--- src/rtl/z80fi_insn_collector_if.sv ---
// Event bus from the Z80 core into the instruction collector, plus the
// retirement record it presents to the z80fi checkers.
interface z80fi_insn_collector_if #(
    parameter int MAX_INSN_LEN = 4
);
    logic                      ev_start;
    logic [127:0]              ev_regs;
    logic                      ev_fetch;
    logic [7:0]                ev_fetch_data;
    logic                      ev_rd;
    logic [15:0]               ev_rd_addr;
    logic [7:0]                ev_rd_data;
    logic                      ev_wr;
    logic [15:0]               ev_wr_addr;
    logic [7:0]                ev_wr_data;
    logic                      ev_done;

    logic                      z80fi_valid;
    logic [8*MAX_INSN_LEN-1:0] z80fi_insn;
    logic [2:0]                z80fi_insn_len;
    logic [127:0]              z80fi_regs_in;
    logic [127:0]              z80fi_regs_out;
    logic [1:0]                z80fi_mem_rd_cnt;
    logic [1:0]                z80fi_mem_wr_cnt;
    logic [31:0]               z80fi_mem_raddr;
    logic [15:0]               z80fi_mem_rdata;
    logic [31:0]               z80fi_mem_waddr;
    logic [15:0]               z80fi_mem_wdata;
    logic                      z80fi_overflow;
    logic                      z80fi_dropped;

    modport master (
        output ev_start, ev_regs, ev_fetch, ev_fetch_data, ev_rd, ev_rd_addr,
               ev_rd_data, ev_wr, ev_wr_addr, ev_wr_data, ev_done,
        input  z80fi_valid, z80fi_insn, z80fi_insn_len, z80fi_regs_in,
               z80fi_regs_out, z80fi_mem_rd_cnt, z80fi_mem_wr_cnt,
               z80fi_mem_raddr, z80fi_mem_rdata, z80fi_mem_waddr,
               z80fi_mem_wdata, z80fi_overflow, z80fi_dropped
    );

    modport slave (
        input  ev_start, ev_regs, ev_fetch, ev_fetch_data, ev_rd, ev_rd_addr,
               ev_rd_data, ev_wr, ev_wr_addr, ev_wr_data, ev_done,
        output z80fi_valid, z80fi_insn, z80fi_insn_len, z80fi_regs_in,
               z80fi_regs_out, z80fi_mem_rd_cnt, z80fi_mem_wr_cnt,
               z80fi_mem_raddr, z80fi_mem_rdata, z80fi_mem_waddr,
               z80fi_mem_wdata, z80fi_overflow, z80fi_dropped
    );
endinterface

--- src/rtl/z80fi_insn_collector.sv ---
// Assembles one retirement record per executed Z80 instruction (or repeat
// iteration) from core event strobes and emits it as a one-cycle packet.
//
//   state   | meaning
//   --------+--------------------------------------------------------------
//   IDLE    | no record open; only ev_start is honoured
//   COLLECT | record open; fetch/rd/wr accumulate until ev_done retires it
module z80fi_insn_collector #(
    parameter int MAX_INSN_LEN = 4
) (
    input  logic                 clk,
    input  logic                 reset_n,
    z80fi_insn_collector_if.slave bus
);
    typedef enum logic {IDLE, COLLECT} state_t;

    typedef struct packed {
        logic [8*MAX_INSN_LEN-1:0] insn;
        logic [2:0]                len;
        logic [127:0]              regs_in;
        logic [1:0]                rd_cnt;
        logic [31:0]               raddr;
        logic [15:0]               rdata;
        logic [1:0]                wr_cnt;
        logic [31:0]               waddr;
        logic [15:0]               wdata;
        logic                      ovf;
    } rec_t;

    state_t       state_q, state_d;
    rec_t         work_q, work_d;
    rec_t         out_q;
    rec_t         cur_ev, fresh, fresh_ev;
    logic [127:0] regs_out_q;
    logic         valid_q, dropped_q;
    logic         emit, drop;

    // Folds this cycle's fetch/rd/wr strobes into a record; full limits only flag overflow.
    function automatic rec_t add_events(rec_t r);
        rec_t o;
        o = r;
        if (bus.ev_fetch) begin
            if (o.len == 3'(MAX_INSN_LEN)) begin
                o.ovf = 1'b1;
            end else begin
                for (int i = 0; i < MAX_INSN_LEN; i++) begin
                    if (o.len == 3'(i)) o.insn[i*8 +: 8] = bus.ev_fetch_data;
                end
                o.len = o.len + 3'd1;
            end
        end
        if (bus.ev_rd) begin
            if (o.rd_cnt == 2'd2) begin
                o.ovf = 1'b1;
            end else begin
                if (o.rd_cnt == 2'd0) begin
                    o.raddr[15:0] = bus.ev_rd_addr;
                    o.rdata[7:0]  = bus.ev_rd_data;
                end else begin
                    o.raddr[31:16] = bus.ev_rd_addr;
                    o.rdata[15:8]  = bus.ev_rd_data;
                end
                o.rd_cnt = o.rd_cnt + 2'd1;
            end
        end
        if (bus.ev_wr) begin
            if (o.wr_cnt == 2'd2) begin
                o.ovf = 1'b1;
            end else begin
                if (o.wr_cnt == 2'd0) begin
                    o.waddr[15:0] = bus.ev_wr_addr;
                    o.wdata[7:0]  = bus.ev_wr_data;
                end else begin
                    o.waddr[31:16] = bus.ev_wr_addr;
                    o.wdata[15:8]  = bus.ev_wr_data;
                end
                o.wr_cnt = o.wr_cnt + 2'd1;
            end
        end
        return o;
    endfunction

    always_comb begin
        cur_ev        = add_events(work_q);
        fresh         = '0;
        fresh.regs_in = bus.ev_regs;
        fresh_ev      = add_events(fresh);

        state_d = state_q;
        work_d  = work_q;
        emit    = 1'b0;
        drop    = 1'b0;
        case (state_q)
            IDLE: begin
                if (bus.ev_start) begin
                    work_d  = fresh_ev;
                    state_d = COLLECT;
                end
            end
            COLLECT: begin
                if (bus.ev_done) begin
                    // Same-cycle events belong to the retiring record, so a
                    // back-to-back successor opens with empty counters.
                    emit = 1'b1;
                    if (bus.ev_start) work_d = fresh;
                    else              state_d = IDLE;
                end else if (bus.ev_start) begin
                    drop   = 1'b1;
                    work_d = fresh_ev;
                end else begin
                    work_d = cur_ev;
                end
            end
            default: state_d = IDLE;
        endcase
    end

    always_ff @(posedge clk or negedge reset_n) begin
        if (!reset_n) begin
            state_q    <= IDLE;
            work_q     <= '0;
            out_q      <= '0;
            regs_out_q <= '0;
            valid_q    <= 1'b0;
            dropped_q  <= 1'b0;
        end else begin
            state_q   <= state_d;
            work_q    <= work_d;
            valid_q   <= emit;
            dropped_q <= drop;
            if (emit) begin
                out_q      <= cur_ev;
                regs_out_q <= bus.ev_regs;
            end
        end
    end

    assign bus.z80fi_valid      = valid_q;
    assign bus.z80fi_dropped    = dropped_q;
    assign bus.z80fi_insn       = out_q.insn;
    assign bus.z80fi_insn_len   = out_q.len;
    assign bus.z80fi_regs_in    = out_q.regs_in;
    assign bus.z80fi_regs_out   = regs_out_q;
    assign bus.z80fi_mem_rd_cnt = out_q.rd_cnt;
    assign bus.z80fi_mem_wr_cnt = out_q.wr_cnt;
    assign bus.z80fi_mem_raddr  = out_q.raddr;
    assign bus.z80fi_mem_rdata  = out_q.rdata;
    assign bus.z80fi_mem_waddr  = out_q.waddr;
    assign bus.z80fi_mem_wdata  = out_q.wdata;
    assign bus.z80fi_overflow   = out_q.ovf;
endmodule

--- src/flat_wrapper.sv ---
// flat-port wrapper written by rule: the top's interface ports become plain ports
module z80fi_insn_collector_flat 
#(
    parameter int MAX_INSN_LEN = 4
)
  (clk, reset_n, bus_ev_start, bus_ev_regs, bus_ev_fetch, bus_ev_fetch_data, bus_ev_rd, bus_ev_rd_addr, bus_ev_rd_data, bus_ev_wr, bus_ev_wr_addr, bus_ev_wr_data, bus_ev_done, bus_z80fi_valid, bus_z80fi_insn, bus_z80fi_insn_len, bus_z80fi_regs_in, bus_z80fi_regs_out, bus_z80fi_mem_rd_cnt, bus_z80fi_mem_wr_cnt, bus_z80fi_mem_raddr, bus_z80fi_mem_rdata, bus_z80fi_mem_waddr, bus_z80fi_mem_wdata, bus_z80fi_overflow, bus_z80fi_dropped);
  z80fi_insn_collector_if #(.MAX_INSN_LEN(MAX_INSN_LEN)) bus_i ();
  input  logic clk;
  input  logic reset_n;
  input wire logic [$bits(bus_i.ev_start)-1:0] bus_ev_start;
  input wire logic [$bits(bus_i.ev_regs)-1:0] bus_ev_regs;
  input wire logic [$bits(bus_i.ev_fetch)-1:0] bus_ev_fetch;
  input wire logic [$bits(bus_i.ev_fetch_data)-1:0] bus_ev_fetch_data;
  input wire logic [$bits(bus_i.ev_rd)-1:0] bus_ev_rd;
  input wire logic [$bits(bus_i.ev_rd_addr)-1:0] bus_ev_rd_addr;
  input wire logic [$bits(bus_i.ev_rd_data)-1:0] bus_ev_rd_data;
  input wire logic [$bits(bus_i.ev_wr)-1:0] bus_ev_wr;
  input wire logic [$bits(bus_i.ev_wr_addr)-1:0] bus_ev_wr_addr;
  input wire logic [$bits(bus_i.ev_wr_data)-1:0] bus_ev_wr_data;
  input wire logic [$bits(bus_i.ev_done)-1:0] bus_ev_done;
  output wire logic [$bits(bus_i.z80fi_valid)-1:0] bus_z80fi_valid;
  output wire logic [$bits(bus_i.z80fi_insn)-1:0] bus_z80fi_insn;
  output wire logic [$bits(bus_i.z80fi_insn_len)-1:0] bus_z80fi_insn_len;
  output wire logic [$bits(bus_i.z80fi_regs_in)-1:0] bus_z80fi_regs_in;
  output wire logic [$bits(bus_i.z80fi_regs_out)-1:0] bus_z80fi_regs_out;
  output wire logic [$bits(bus_i.z80fi_mem_rd_cnt)-1:0] bus_z80fi_mem_rd_cnt;
  output wire logic [$bits(bus_i.z80fi_mem_wr_cnt)-1:0] bus_z80fi_mem_wr_cnt;
  output wire logic [$bits(bus_i.z80fi_mem_raddr)-1:0] bus_z80fi_mem_raddr;
  output wire logic [$bits(bus_i.z80fi_mem_rdata)-1:0] bus_z80fi_mem_rdata;
  output wire logic [$bits(bus_i.z80fi_mem_waddr)-1:0] bus_z80fi_mem_waddr;
  output wire logic [$bits(bus_i.z80fi_mem_wdata)-1:0] bus_z80fi_mem_wdata;
  output wire logic [$bits(bus_i.z80fi_overflow)-1:0] bus_z80fi_overflow;
  output wire logic [$bits(bus_i.z80fi_dropped)-1:0] bus_z80fi_dropped;
  assign bus_i.ev_start = bus_ev_start;
  assign bus_i.ev_regs = bus_ev_regs;
  assign bus_i.ev_fetch = bus_ev_fetch;
  assign bus_i.ev_fetch_data = bus_ev_fetch_data;
  assign bus_i.ev_rd = bus_ev_rd;
  assign bus_i.ev_rd_addr = bus_ev_rd_addr;
  assign bus_i.ev_rd_data = bus_ev_rd_data;
  assign bus_i.ev_wr = bus_ev_wr;
  assign bus_i.ev_wr_addr = bus_ev_wr_addr;
  assign bus_i.ev_wr_data = bus_ev_wr_data;
  assign bus_i.ev_done = bus_ev_done;
  assign bus_z80fi_valid = bus_i.z80fi_valid;
  assign bus_z80fi_insn = bus_i.z80fi_insn;
  assign bus_z80fi_insn_len = bus_i.z80fi_insn_len;
  assign bus_z80fi_regs_in = bus_i.z80fi_regs_in;
  assign bus_z80fi_regs_out = bus_i.z80fi_regs_out;
  assign bus_z80fi_mem_rd_cnt = bus_i.z80fi_mem_rd_cnt;
  assign bus_z80fi_mem_wr_cnt = bus_i.z80fi_mem_wr_cnt;
  assign bus_z80fi_mem_raddr = bus_i.z80fi_mem_raddr;
  assign bus_z80fi_mem_rdata = bus_i.z80fi_mem_rdata;
  assign bus_z80fi_mem_waddr = bus_i.z80fi_mem_waddr;
  assign bus_z80fi_mem_wdata = bus_i.z80fi_mem_wdata;
  assign bus_z80fi_overflow = bus_i.z80fi_overflow;
  assign bus_z80fi_dropped = bus_i.z80fi_dropped;
  z80fi_insn_collector #(.MAX_INSN_LEN(MAX_INSN_LEN)) u_core (.clk(clk), .reset_n(reset_n), .bus(bus_i));
endmodule
--- config.mk ---
export PLATFORM = asap7
export DESIGN_NAME = z80fi_insn_collector_flat
export DESIGN_NICKNAME = d
export VERILOG_FILES = /design/src/rtl/z80fi_insn_collector_if.sv /design/src/rtl/z80fi_insn_collector.sv /design/src/flat_wrapper.sv
export SDC_FILE = /design/constraint.sdc
export NUM_CORES = 1
export LEC_CHECK = 0
export ABC_CLOCK_PERIOD_IN_PS = 160
export BUFFER_PORTS_ARGS = -buffer_cell BUFx2_ASAP7_75t_R
export CAP_MARGIN = 20
export CORE_UTILIZATION = 53
export CORNER = BC
export CTS_BUF_LIST = BUFx8_ASAP7_75t_R
export DETAILED_ROUTE_END_ITERATION = 7
export GPL_ROUTABILITY_DRIVEN = 0
export HOLD_SLACK_MARGIN = 6.0
export PLACE_DENSITY = 0.84
export REMOVE_ABC_BUFFERS = 1
export SETUP_SLACK_MARGIN = 15.0
export SYNTH_ARGS = -nofsm -noshare
export SYNTH_HDL_FRONTEND = slang
export SYNTH_SLANG_ARGS = --single-unit
--- constraint.sdc ---
# times in ps, capacitances in fF
create_clock -name clk -period 160 [get_ports clk]
set_input_delay 40 -clock clk [delete_from_list [all_inputs] [get_ports clk]]
set_output_delay 40 -clock clk [all_outputs]
set_load 5 [all_outputs]
==> results of run 1 <==
[state kept, by name (all words and copies together), names as in the netlist, 16 cells and up]
register / flops
u_core.bus.z80fi_regs_in: 128
u_core.bus.z80fi_mem_wdata: 16
u_core.bus.z80fi_mem_waddr: 32
u_core.bus.z80fi_regs_out: 128
u_core.work_q: 136
u_core.bus.z80fi_insn: 32
u_core.bus.z80fi_mem_rdata: 16
u_core.cur_ev: 128
u_core.bus.z80fi_mem_raddr: 32
[placed cells by master (no fill, tap or decap), types with 9 or more instances in the layout]
cell         count
AO21x1         315
BUFx12f         21
AOI21x1        137
OR2x2           52
OA211x2        132
TIEHIx1        659
AND2x2           9
NAND2x1        131
BUFx6f         115
DFFASRHQNx1    659
BUFx8           88
NAND2x2         11
INVx2           29
OA21x2         131
INVx1          597
BUFx2          664
OR4x1           16
AND3x1         131
AO32x1         129
BUFx3          792
NOR2x1         128
[layer usage]
metal	up-vias	wire (um)	track usage (%)
M5	26	710	4.76
M3	5588	7460	37.0
M6	2	18	0
M4	768	2970	7.14
M7	-	5	0
M2	20400	3600	36.8
M1	12800	-	-
[final cells by class]
class                   count  area [sq um]  area share (%)
flip-flops and latches    659           250            41.0
repair inverters            3         0.350          0.0575
multi-input cells        1361           135            22.1
inverters                 595          26.5            4.35
tie cells                 659          28.8            4.73
repair buffers           1612           143            23.5
clock buffers              87          15.2            2.50
well taps                 261          7.61            1.25
clock inverters            41          2.45           0.402
[final timing paths]
path / end / slack, ps / from
setup / recovery: bus_z80fi_regs_in[125] / -39 / u_core.bus.z80fi_regs_in[125]
hold / removal: u_core.cur_ev[158] / 10 / bus_ev_regs[57]
setup reg to reg: u_core.work_q[69] / -37 / u_core.state_q
hold reg to reg: u_core.bus.z80fi_mem_waddr[22] / 40 / u_core.bus.z80fi_mem_waddr[22]
max in group asynchronous: u_core.bus.z80fi_mem_rdata[13] / 81 / reset_n
min in group asynchronous: u_core.bus.z80fi_regs_out[72] / 11 / reset_n
[critical path, delay by kind of cell, from the launching register on]
kind,cells,cell delay (ps)
buffers and inverters,2,36
flip-flops,1,49
[power groups by stage]
stage	combinational (mW)	sequential [mW]	clock, mW
floorplan	3.09	6.38	0
global placement	4.44	6.41	0
detailed placement	4.48	6.42	0
CTS	5.74	6.29	4.76
global route	6.29	6.36	5.02
finish	6.16	6.35	4.88
[stage by stage]
stage               hold WS, ps  utilization, %
floorplan                  23.1               -
global placement           39.1            64.7
detailed placement         39.3            64.7
CTS                        6.00            75.5
global route               5.39            76.6
finish                     9.53            76.6
[timing repair]
| action | in CTS | in global routing |
|---|---|---|
| endpoints found under the setup margin | 924 | 925 |
| pin swaps | 56 | 42 |
| setup buffers | 277 | 45 |
| gates resized for setup | 463 | 89 |
| gates cloned | 17 | 9 |
| hold buffers | 474 | 0 |
| endpoints found under the hold margin | 557 | 0 |
[cells by family after synthesis]
logic type	share of synthesized area, %
XOR/XNOR	0.151
AO/OA/AOI/OAI	20.8
flip-flops	58.6
other	0.0103
AND/OR/NAND/NOR	10.5
buffers and inverters	9.90
==> impl_metrics.json, run 1 <==
{
  "grt_pass1_vias": 34800,
  "synth.distinct_cells": 34,
  "seqPwrFrac_pct": 36.5,
  "hpwl_um": 7890,
  "switching_share_pct": 35.3,
  "place_ws_ps": -37.4,
  "synth_most_common_cell": "DFFASRHQNx1",
  "initial_core_util_pct": 53.6,
  "ant_nets": 0,
  "io_buffers": 584,
  "rsz0062_at_grt": "true",
  "reg2reg_depth": 7,
  "grt_max_degree": 70,
  "ios": 585,
  "dieArea_sq_um": 922,
  "setup_viol": 921,
  "ys_warn_count": 1,
  "die_w_um": 30.4,
  "p_int_mw": 11.3,
  "placed_cells": 4328,
  "cts-root-buf": "BUFx8",
  "routedWlPerCell_um": 2.80,
  "synth_async_sr_flop_share_pct": 100,
  "grt_usage_pct": 17.5,
  "critical_path.endpoint_type": "output pin",
  "peakVddDrop_mv": 9.51,
  "drc": 0,
  "cp_max_fo": 2,
  "p_sw_mw": 6.13,
  "n_antenna_cell": 0,
  "die_h_um": 30.4,
  "p_leak_nw": 294,
  "drt_wl_total_um": 14800,
  "pwr-share-clk_pct": 28.1,
  "syn_area_per_cell_sq_um": 0.152,
  "nNetsFinal": 5157,
  "final_area_sq_um": 609,
  "start_kind": "flip-flop",
  "arrival_ps": 159,
  "first_pass_iters": 4,
  "vias_per_cell": 7.50,
  "cts_buffers": 75,
  "synth_flop_cell": "DFFASRHQNx1",
  "violations": "setup timing",
  "run_status": "complete, but fails checks",
  "p_per_area_nw_per_um2": 28600,
  "vias": 39600,
  "ys_seq_area_share_pct": 58.6,
  "row_count": 104,
  "fin_setup_tns_ps": -20359,
  "min_path_cells": 4,
  "h-tree-depth": 3,
  "fillers": 2545,
  "drtIter0Drc": 1329,
  "yosysTopAreaCell": "DFFASRHQNx1",
  "synth-seq-cells": 659,
  "path_class": "flip-flop to output pin",
  "hold_viol": 0,
  "maxSlewHeadroom_pct": 60.0,
  "synthCells": 2813,
  "worst_slack_ps": -39.3,
  "placed_area_sq_um": 514,
  "path_cells": "INVx1 > BUFx3",
  "path_clk_slew_ps": 15,
  "drive_above_1_share_pct": 41.7,
  "fin_crit_sh_pct": 125,
  "synth_top_area_share_pct": 58.6,
  "p_total_mw": 17.4,
  "clk_latency_ps": 71,
  "clock_path_buffers": 3,
  "grt_pass1_wl_um": 20400,
  "cts_tree": "built",
  "cts_sinks": 659,
  "tightest_slew_ps": 128,
  "gr-total-overflow": 0,
  "max_freq_mhz": 5020,
  "fin_worst_skew_ps": 4.56,
  "netlist_top_cells_count": "659 x DFFASRHQNx1, 588 x INVx1, 316 x AO21x1",
  "combPwrFrac_pct": 35.5,
  "fin_cells": 5278,
  "slowest_delay_ps": 49,
  "hp-class": "primary input to flip-flop",
  "synthToLayoutAreaGrowth_pct": 42.8,
  "max_cap_viol_count": 0,
  "cp_data_required_time_ps": 120,
  "core_area_sq_um": 795,
  "drv_slew": 0,
  "synthTopCellsByArea": "DFFASRHQNx1 59%, AO21x1 6.5%, INVx1 6.0%",
  "critPathSlowestCell": "DFFASRHQNx1",
  "synth_area_sq_um": 426,
  "min_period_ps": 199
}
No activity file was read; power rests on OpenSTA's default activity.
==> inputs of run 2 (changes only) <==
--- a/config.mk
+++ b/config.mk
@@ -10,7 +10,7 @@
 export CAP_MARGIN = 20
 export CORE_UTILIZATION = 53
 export CORNER = BC
-export CTS_BUF_LIST = BUFx8_ASAP7_75t_R
+export CTS_BUF_LIST = BUFx4_ASAP7_75t_R BUFx8_ASAP7_75t_R
 export DETAILED_ROUTE_END_ITERATION = 7
 export GPL_ROUTABILITY_DRIVEN = 0
 export HOLD_SLACK_MARGIN = 6.0
==> run 2 against run 1 <==
  * The flow still finishes with violations (setup timing)
  * Flip-flop and latch count stayed put
  * Sequential share of layout area shrank 1.5 points
  * Highest routed layer unchanged
  * Power rose by 4.9%
  * Critical path depth grew 6
==> impl_metrics.json, run 2 (synthesis gave the netlist of run 1 again) <==
{
  "path_depth": 8,
  "fin_worst_skew_ps": 4.23,
  "run_status": "complete, but fails checks",
  "crit_top_cell": "BUFx12f",
  "cp_data_required_time_ps": 215,
  "io_buffers": 584,
  "hold_viol": 0,
  "hp-start": "bus_ev_regs[62]",
  "initial_core_util_pct": 53.6,
  "arrival_ps": 253,
  "max_cap_viol_count": 0,
  "ios": 585,
  "die_h_um": 30.4,
  "grt_usage_pct": 17.6,
  "cts-root-buf": "BUFx8",
  "critical_path.endpoint_type": "flip-flop",
  "grtUsagem3_pct": 37.4,
  "dieArea_sq_um": 922,
  "path_cells": "INVx2 > NAND2x2 > BUFx6f > BUFx12f > BUFx12f > BUFx3 > BUFx12f > AOI21x1",
  "synthToLayoutAreaGrowth_pct": 48.1,
  "r2r-start": "u_core.state_q",
  "path_buf_inv": 6,
  "layout_common_cells": "872 x BUFx3, 668 x BUFx2, 659 x DFFASRHQNx1, 659 x TIEHIx1, 569 x INVx1",
  "gr-total-overflow": 0,
  "hold_ws_ps": 10.7,
  "ant_nets": 0,
  "reg2reg_depth": 8,
  "slowest_delay_ps": 46,
  "grt_pass1_vias": 34800,
  "drc": 0,
  "hp-class": "primary input to flip-flop",
  "first_pass_iters": 5,
  "reg2reg_setup_slack_ps": -38,
  "n_antenna_cell": 0,
  "grt_max_degree": 70,
  "r2r-end": "u_core.bus.z80fi_insn[9]",
  "use_m2_pct": 36.9,
  "vias_per_cell": 7.73,
  "cp_max_fo": 12,
  "p_per_area_nw_per_um2": 28900,
  "violations": "setup timing",
  "fin_crit_sh_pct": 124,
  "path_clk_slew_ps": 14,
  "p_total_mw": 18.2,
  "start_kind": "flip-flop",
  "row_count": 104,
  "cts_sinks": 659,
  "cts_buffers": 75,
  "h-tree-depth": 3,
  "clock_path_buffers": 3,
  "vias": 41800,
  "holdPathEnd": "u_core.cur_ev[163]",
  "regMostFlops": "u_core.work_q",
  "final_area_sq_um": 631,
  "drv_slew": 0,
  "top_usage_layer": "M3",
  "clk_latency_ps": 71,
  "rsz0062_at_grt": "true",
  "peakVddDrop_mv": 12.4,
  "maxSlewHeadroom_pct": 57.4,
  "cts_tree": "built",
  "max_freq_mhz": 5040,
  "largest_reg_flops": 136,
  "critPathTopFamily": "buffers and inverters",
  "path_class": "flip-flop to flip-flop",
  "core_area_sq_um": 795,
  "min_path_cells": 4,
  "hpwl_um": 7890,
  "placed_area_sq_um": 514,
  "grtUsagem4_pct": 7.38,
  "nNetsFinal": 5286,
  "grt_pass1_wl_um": 20500,
  "routedWlPerCell_um": 3.02,
  "drtIter0Drc": 1508,
  "min_period_ps": 198,
  "worst_slack_ps": -38.3,
  "drt_wl_total_um": 16300,
  "final_common_cell": "BUFx3",
  "setup_viol": 923,
  "p_leak_nw": 316,
  "drive_above_1_share_pct": 44.5,
  "critPathSlowestCell": "DFFASRHQNx1",
  "die_w_um": 30.4,
  "tightest_slew_ps": 136
}
==> run 2: final cells by class <==
| class | instances | area, sq um |
|---|---|---|
| clock buffers | 114 | 18.0 |
| clock inverters | 14 | 1.27 |
| fillers | 2333 | 163 |
| inverters | 595 | 26.5 |
| multi-input cells | 1361 | 137 |
| flip-flops and latches | 659 | 250 |
| well taps | 261 | 7.61 |
| tie cells | 659 | 28.8 |
| repair buffers | 1740 | 162 |
| repair inverters | 4 | 0.525 |
==> run 2: worst max path at each step <==
stage                                               from                             to
final                                     u_core.state_q       u_core.bus.z80fi_insn[9]
after global routing                      u_core.state_q       u_core.bus.z80fi_insn[9]
after CTS                 u_core.bus.z80fi_mem_wr_cnt[0]        bus_z80fi_mem_wr_cnt[0]
after detailed placement                     bus_ev_done  u_core.bus.z80fi_regs_in[118]
after global placement                       bus_ev_done   u_core.bus.z80fi_regs_in[24]
after floorplan                           u_core.state_q       u_core.bus.z80fi_insn[0]
==> run 2: per-stage QoR <==
| step | TNS (ps) | instances | util, % | setup WS [ps] |
|---|---|---|---|---|
| floorplan | -377939 | 3274 | - | -1199 |
| global placement | -14365 | 4328 | 64.7 | -34.7 |
| global route | -27073 | 5407 | 79.4 | -41.4 |
| finish | -23277 | 5407 | 79.4 | -38.3 |
| detailed placement | -15403 | 4328 | 64.7 | -37.4 |
| CTS | -20174 | 5214 | 75.6 | -36.0 |
==> run 2: metal layers <==
layer	vias up	share of wire [%]	wire, um
M3	6434	51	8270
M4	904	21	3390
M7	-	0.049	8
M2	21400	23	3760
M5	40	5.2	857
M6	4	0.25	41
M1	13100	-	-
==> run 2: report_power, final <==
group | internal, mW | switching [mW] | leakage [nW]
logic | 3.12 | 3.46 | 225
clock network | 2.88 | 2.39 | 16.0
registers | 5.87 | 0.507 | 75.7
total | 11.9 | 6.36 | 316
==> run 2: timing repair <==
action / in CTS / in global routing
cloned: 11 / 43
hold buffers: 475 / 0
hold endpoints to repair: 557 / 0
resized for setup: 451 / 250
endpoints found under the setup margin: 924 / 925
setup buffers: 272 / 150
pin swaps: 33 / 96
==> run 2: worst reg2reg max path, stage delays in order (launching register included) <==
cell	delay [ps]
DFFASRHQNx1	46
INVx2	13
NAND2x2	11
BUFx6f	20
BUFx12f	17
BUFx12f	14
BUFx3	38
BUFx12f	16
AOI21x1	10
